===== config.mk =====
export PLATFORM = asap7
export DESIGN_NAME = autorange_ctrl
export DESIGN_NICKNAME = d
export VERILOG_FILES = /design/src/rtl/autorange_ctrl.sv
export SDC_FILE = /design/constraint.sdc
export NUM_CORES = 1
export LEC_CHECK = 0
export BUFFER_PORTS_ARGS = -buffer_cell BUFx2_ASAP7_75t_R
export CAP_MARGIN = 10
export CORE_ASPECT_RATIO = 0.5
export CORE_MARGIN = 1
export CORE_UTILIZATION = 40
export CORNER = WC
export DETAILED_ROUTE_END_ITERATION = 8
export PLACE_DENSITY = 0.64
export SETUP_SLACK_MARGIN = 50.0
export SYNTH_ARGS = -nofsm -noshare
export SYNTH_HDL_FRONTEND = slang
export SYNTH_SLANG_ARGS = --single-unit
export TNS_END_PERCENT = 5

===== constraint.sdc =====
# times in ps, capacitances in fF
create_clock -name clk_i -period 600 [get_ports clk_i]
set_input_delay 90 -clock clk_i [delete_from_list [all_inputs] [get_ports clk_i]]
set_output_delay 90 -clock clk_i [all_outputs]
set_load 2 [all_outputs]

===== src/rtl/autorange_ctrl.sv =====
// autorange_ctrl: measurement scheduler and AFE range controller.
// Requests conversions from the dual-slope FSM, publishes each result tagged
// with its range, and steps the range (auto, with hysteresis) or applies a
// clamped user range (manual). Every range change is followed by a settle delay.
module autorange_ctrl #(
  parameter int unsigned          NUM_RANGES    = 5,
  parameter int unsigned          COUNT_W       = 16,
  parameter logic [COUNT_W-1:0]   UP_THRESH     = 16'd60000,
  parameter logic [COUNT_W-1:0]   DOWN_THRESH   = 16'd5000,
  parameter int unsigned          HYST_N        = 2,
  parameter int unsigned          SETTLE_CYCLES = 64
) (
  input  logic               clk_i,
  input  logic               rst_i,
  input  logic               en_i,
  input  logic               auto_i,
  input  logic [2:0]         manual_range_i,
  input  logic               conv_busy_i,
  input  logic               conv_valid_i,
  input  logic [COUNT_W-1:0] conv_count_i,
  input  logic               conv_err_i,
  output logic               conv_start_o,
  output logic [2:0]         range_sel_o,
  output logic               result_valid_o,
  output logic [COUNT_W-1:0] result_count_o,
  output logic [2:0]         result_range_o,
  output logic               overrange_o
);

  localparam logic [2:0]       MAX_R       = 3'(NUM_RANGES - 1);
  localparam logic [3:0]       HYST_L      = 4'(HYST_N);
  localparam int unsigned      SET_W       = $clog2(SETTLE_CYCLES + 1);
  localparam logic [SET_W-1:0] SETTLE_LOAD = SET_W'(SETTLE_CYCLES);
  localparam logic [SET_W-1:0] SETTLE_LAST = SET_W'(1);

  typedef enum logic [2:0] {
    S_IDLE,
    S_SETTLE,
    S_START,
    S_WAIT,
    S_EVAL
  } state_t;

  state_t             state_q;
  logic [2:0]         range_q;
  logic [SET_W-1:0]   settle_q;
  logic [3:0]         up_q;
  logic [3:0]         dn_q;
  logic               err_q;
  logic               auto_q;
  logic               start_q;
  logic               rvalid_q;
  logic [COUNT_W-1:0] rcount_q;
  logic [2:0]         rrange_q;
  logic               ovr_q;

  logic [2:0] target;
  logic [3:0] up_base;
  logic [3:0] dn_base;
  logic [3:0] up_inc;
  logic [3:0] dn_inc;
  logic       is_high;
  logic       is_low;

  // Range target, mode-switch-cleared hysteresis counts and result classification.
  always_comb begin
    target  = auto_i ? range_q : ((manual_range_i > MAX_R) ? MAX_R : manual_range_i);
    up_base = (auto_i != auto_q) ? '0 : up_q;
    dn_base = (auto_i != auto_q) ? '0 : dn_q;
    up_inc  = (up_base == '1) ? up_base : up_base + 4'd1;
    dn_inc  = (dn_base == '1) ? dn_base : dn_base + 4'd1;
    is_high = (rcount_q >= UP_THRESH);
    is_low  = (rcount_q < DOWN_THRESH);
  end

  // Scheduler FSM with all outputs registered.
  always_ff @(posedge clk_i) begin
    if (rst_i) begin
      state_q  <= S_IDLE;
      range_q  <= MAX_R;
      settle_q <= '0;
      up_q     <= '0;
      dn_q     <= '0;
      err_q    <= 1'b0;
      auto_q   <= 1'b0;
      start_q  <= 1'b0;
      rvalid_q <= 1'b0;
      rcount_q <= '0;
      rrange_q <= '0;
      ovr_q    <= 1'b0;
    end else begin
      start_q  <= 1'b0;
      rvalid_q <= 1'b0;
      unique case (state_q)
        S_IDLE: begin
          if (en_i) begin
            range_q  <= target;
            auto_q   <= auto_i;
            settle_q <= SETTLE_LOAD;
            state_q  <= S_SETTLE;
          end
        end

        S_SETTLE: begin
          if (!en_i) begin
            up_q    <= '0;
            dn_q    <= '0;
            state_q <= S_IDLE;
          end else begin
            settle_q <= settle_q - 1'b1;
            if (settle_q == SETTLE_LAST) state_q <= S_START;
          end
        end

        S_START: begin
          if (!en_i) begin
            up_q    <= '0;
            dn_q    <= '0;
            state_q <= S_IDLE;
          end else if (!conv_busy_i) begin
            start_q <= 1'b1;
            state_q <= S_WAIT;
          end
        end

        S_WAIT: begin
          if (!en_i) begin
            up_q    <= '0;
            dn_q    <= '0;
            state_q <= S_IDLE;
          end else if (conv_err_i) begin
            err_q   <= 1'b1;
            state_q <= S_EVAL;
          end else if (conv_valid_i) begin
            err_q    <= 1'b0;
            rcount_q <= conv_count_i;
            rrange_q <= range_q;
            ovr_q    <= (conv_count_i >= UP_THRESH) && (range_q == MAX_R);
            rvalid_q <= 1'b1;
            state_q  <= S_EVAL;
          end
        end

        S_EVAL: begin
          if (!en_i) begin
            up_q    <= '0;
            dn_q    <= '0;
            state_q <= S_IDLE;
          end else begin
            auto_q <= auto_i;
            if (!auto_i) begin
              up_q <= '0;
              dn_q <= '0;
              if (!err_q && (target != range_q)) begin
                range_q  <= target;
                settle_q <= SETTLE_LOAD;
                state_q  <= S_SETTLE;
              end else begin
                state_q <= S_START;
              end
            end else if (err_q) begin
              if (range_q < MAX_R) begin
                range_q  <= range_q + 3'd1;
                up_q     <= '0;
                dn_q     <= '0;
                settle_q <= SETTLE_LOAD;
                state_q  <= S_SETTLE;
              end else begin
                // Saturated on the least sensitive range: publish a full-scale overrange result.
                rvalid_q <= 1'b1;
                rcount_q <= '1;
                rrange_q <= MAX_R;
                ovr_q    <= 1'b1;
                up_q     <= up_base;
                dn_q     <= dn_base;
                state_q  <= S_START;
              end
            end else if (is_high) begin
              dn_q <= '0;
              if ((up_inc >= HYST_L) && (range_q < MAX_R)) begin
                range_q  <= range_q + 3'd1;
                up_q     <= '0;
                settle_q <= SETTLE_LOAD;
                state_q  <= S_SETTLE;
              end else begin
                up_q    <= up_inc;
                state_q <= S_START;
              end
            end else if (is_low) begin
              up_q <= '0;
              if ((dn_inc >= HYST_L) && (range_q > 3'd0)) begin
                range_q  <= range_q - 3'd1;
                dn_q     <= '0;
                settle_q <= SETTLE_LOAD;
                state_q  <= S_SETTLE;
              end else begin
                dn_q    <= dn_inc;
                state_q <= S_START;
              end
            end else begin
              up_q    <= '0;
              dn_q    <= '0;
              state_q <= S_START;
            end
          end
        end

        default: state_q <= S_IDLE;
      endcase
    end
  end

  assign conv_start_o   = start_q;
  assign range_sel_o    = range_q;
  assign result_valid_o = rvalid_q;
  assign result_count_o = rcount_q;
  assign result_range_o = rrange_q;
  assign overrange_o    = ovr_q;

endmodule

==> flow_summary.ini <==
[drt]
m3_length_um = 380
m4WireLength_um = 75
detail-route-antenna-nets = 0
wirelength_um = 826
drc = 0
dr.pass1.iters = 3
wl_m2_um = 338
viasPerCell = 7.28
vias = 3183
detail_route.wl_per_cell_um = 1.89
drt_iter0_drc = 64

[floorplanning]
io_pins = 51
start_util_pct = 41.4
die_y_um = 9.25
fp-row-count = 26
die_w_um = 16.5
core_area_um2 = 102
die_area_um2 = 153

[logic_synthesis]
synthSimpleGateAreaFrac_pct = 26.4
synthTopCellsByArea = DFFHQNx1, OA21x2, OR3x1
syn_area_um2 = 42.1
synth_top_area_share_pct = 31.2
synth_common_cells = OA21x2, DFFHQNx1, INVx1
synth.most_common_cell = OA21x2
synth_seq_cells = 45
syn_nets = 378
synth_cells = 352
async_flop_share_pct = 0
yosys.area.top_type = DFFHQNx1
yosys_warnings = 1
synth_compound_area_share_pct = 29.7
synth_cell_types = 37
ys.flop_type = DFFHQNx1
synthAdderAreaFrac_pct = 0
synth.avg_cell_area_um2 = 0.120
synth_comb_area_leader = compound AO/OA/AOI/OAI gates
synth-xor-area-share_pct = 1.97
ys_seq_area_share_pct = 31.2

[setup_path]
cp_slowest_cell = DFFHQNx1
cp-start-kind = flip-flop
path_class = reg -> reg
worst_setup_path_end_kind = flip-flop
cpMostUsedCell = OR3x1
crit_arrival_ps = 585
crit_chain = NAND3x2 > OR3x1 > OR3x1 > NAND2x1 > OA211x2
worst-path-max-fanout = 18
rr_startpoint = state_q[0]
critPathLaunch = state_q[0]
crit_required_ps = 663
max_stage_delay_ps = 136

[placement]
gp_congestion = 0.591
portBuffers = 50
hpwl_um = 631

[clocking]
cts_setup_buffers = 0
clkTransAtPathRegs_ps = 40
cts_tree = done
ctsHoldBuffers = 0
cts_resized = 0
clock_path_buffers = 2
insertion_delay_ps = 84
clock_sinks = 45
htree_num_levels = 2
cts_root_buf = BUFx4
cts_inserted_buffers = 5

[pwr]
leakage_nw = 611
ir_worst_vdd_uv = 1260
pwr_density_cell_nw_per_um2 = 3580

[sta]
setup_viol = 0
setup_tns_ps = 0
slew_headroom_pct = 40.5
fin_worst_skew_ps = 6.49
rsz0062_at_grt = no
hold_viol = 0
timing.fmax_ghz = 1.92
slew_violations = 0
fin_crit_ps = 522
min_period_over_period_pct = 87.0
tightest_slew_ps = 191

[layout]
final_nets = 410
fin_util_pct = 45.3
drive_gt1_share_pct = 41.0
diodes = 0
syn_to_final_growth_pct = 9.32

[global_route]
grt_pass1_wl_um = 1380
grt_pass1_vias = 2922
grt_max_degree = 31
overflow = 0
grtUsageTotal_pct = 6.76

[min_path]
holdCritPathClass = in -> reg
min_from = conv_busy_i

[outcome]
status = finished, final reports clean

[run]
cap_violations = 0
==> path summary, 6_finish.rpt <==
check	endpoint	slack (ps)	depth (start not counted)
max	overrange_o	78	5
min	conv_start_o	33	3
max reg2reg	overrange_o	78	5
min reg2reg	settle_q[6]	95	1
==> layer usage <==
metal  global-route usage (%)  share of wire [%]
M7                          0                  0
M6                          0                  0
M5                       2.23                4.0
M4                       2.61                9.1
M3                       12.0                 46
M2                       16.3                 41
==> kinds of logic after synthesis <==
group,after synthesis
AO/OA/AOI/OAI,108
XOR/XNOR,5
flip-flops,45
AND/OR/NAND/NOR,118
buffers and inverters,76
==> where the power goes <==
part	internal, mW	switching [mW]	total, mW
sequential	0.0746	0.00518	0.0799
clock	0.0184	0.0235	0.0419
combinational	0.0209	0.0215	0.0429
==> flip-flops by register name, summed over array words and instances (netlist names), 3 cells and up <==
| name | cells |
|---|---|
| dn_q | 4 |
| range_sel_o | 3 |
| result_count_o | 16 |
| result_range_o | 3 |
| settle_q | 7 |
| state_q | 3 |
| up_q | 4 |
==> worst max-delay path, delay by kind of cell (launching register included) <==
family	cells	cell delay, ps
flip-flops	1	136
AND/OR/NAND/NOR	4	288
AO/OA/AOI/OAI	1	72
==> cell usage in the layout, fill, tap and decap left out, types with 3 or more instances in the layout <==
cell type | synthesis | routed
BUFx2 | 22 | 54
OA21x2 | 46 | 46
DFFHQNx1 | 45 | 45
INVx1 | 43 | 43
OR3x1 | 28 | 28
AND2x2 | 18 | 18
NOR2x1 | 17 | 17
AND3x1 | 14 | 14
AO21x1 | 14 | 14
AND4x1 | 10 | 10
OA211x2 | 10 | 10
NAND2x1 | 9 | 9
OR2x2 | 9 | 9
AOI21x1 | 7 | 7
OAI21x1 | 6 | 6
AOI211x1 | 6 | 6
OR4x1 | 5 | 5
AO32x1 | 5 | 5
BUFx4 | 0 | 5
AO221x1 | 4 | 4
AO22x1 | 4 | 4
INVx2 | 3 | 3
NOR3x1 | 3 | 3
==> final cells by class <==
class,instances,area (µm²)
clock buffer,6,0.714
clock inverter,2,0.146
fill,489,55.6
inverter,46,2.06
multi-input combinational,231,24.4
sequential,45,13.1
tap,52,1.52
timing repair buffer,55,4.02
==> per-stage QoR <==
step	hold WS, ps	area, µm²	power (mW)	setup WS (ps)	std cells
detailed placement	94.4	45.2	0.125	78.2	429
finish	33.3	46.0	0.165	78.0	437
floorplan	87.5	42.1	0.122	122	352
global placement	94.9	45.2	0.125	90.7	429
CTS	31.1	46.0	0.165	79.3	437
global route	33.8	46.0	0.170	57.9	437
(Power assumes the default switching activity.)
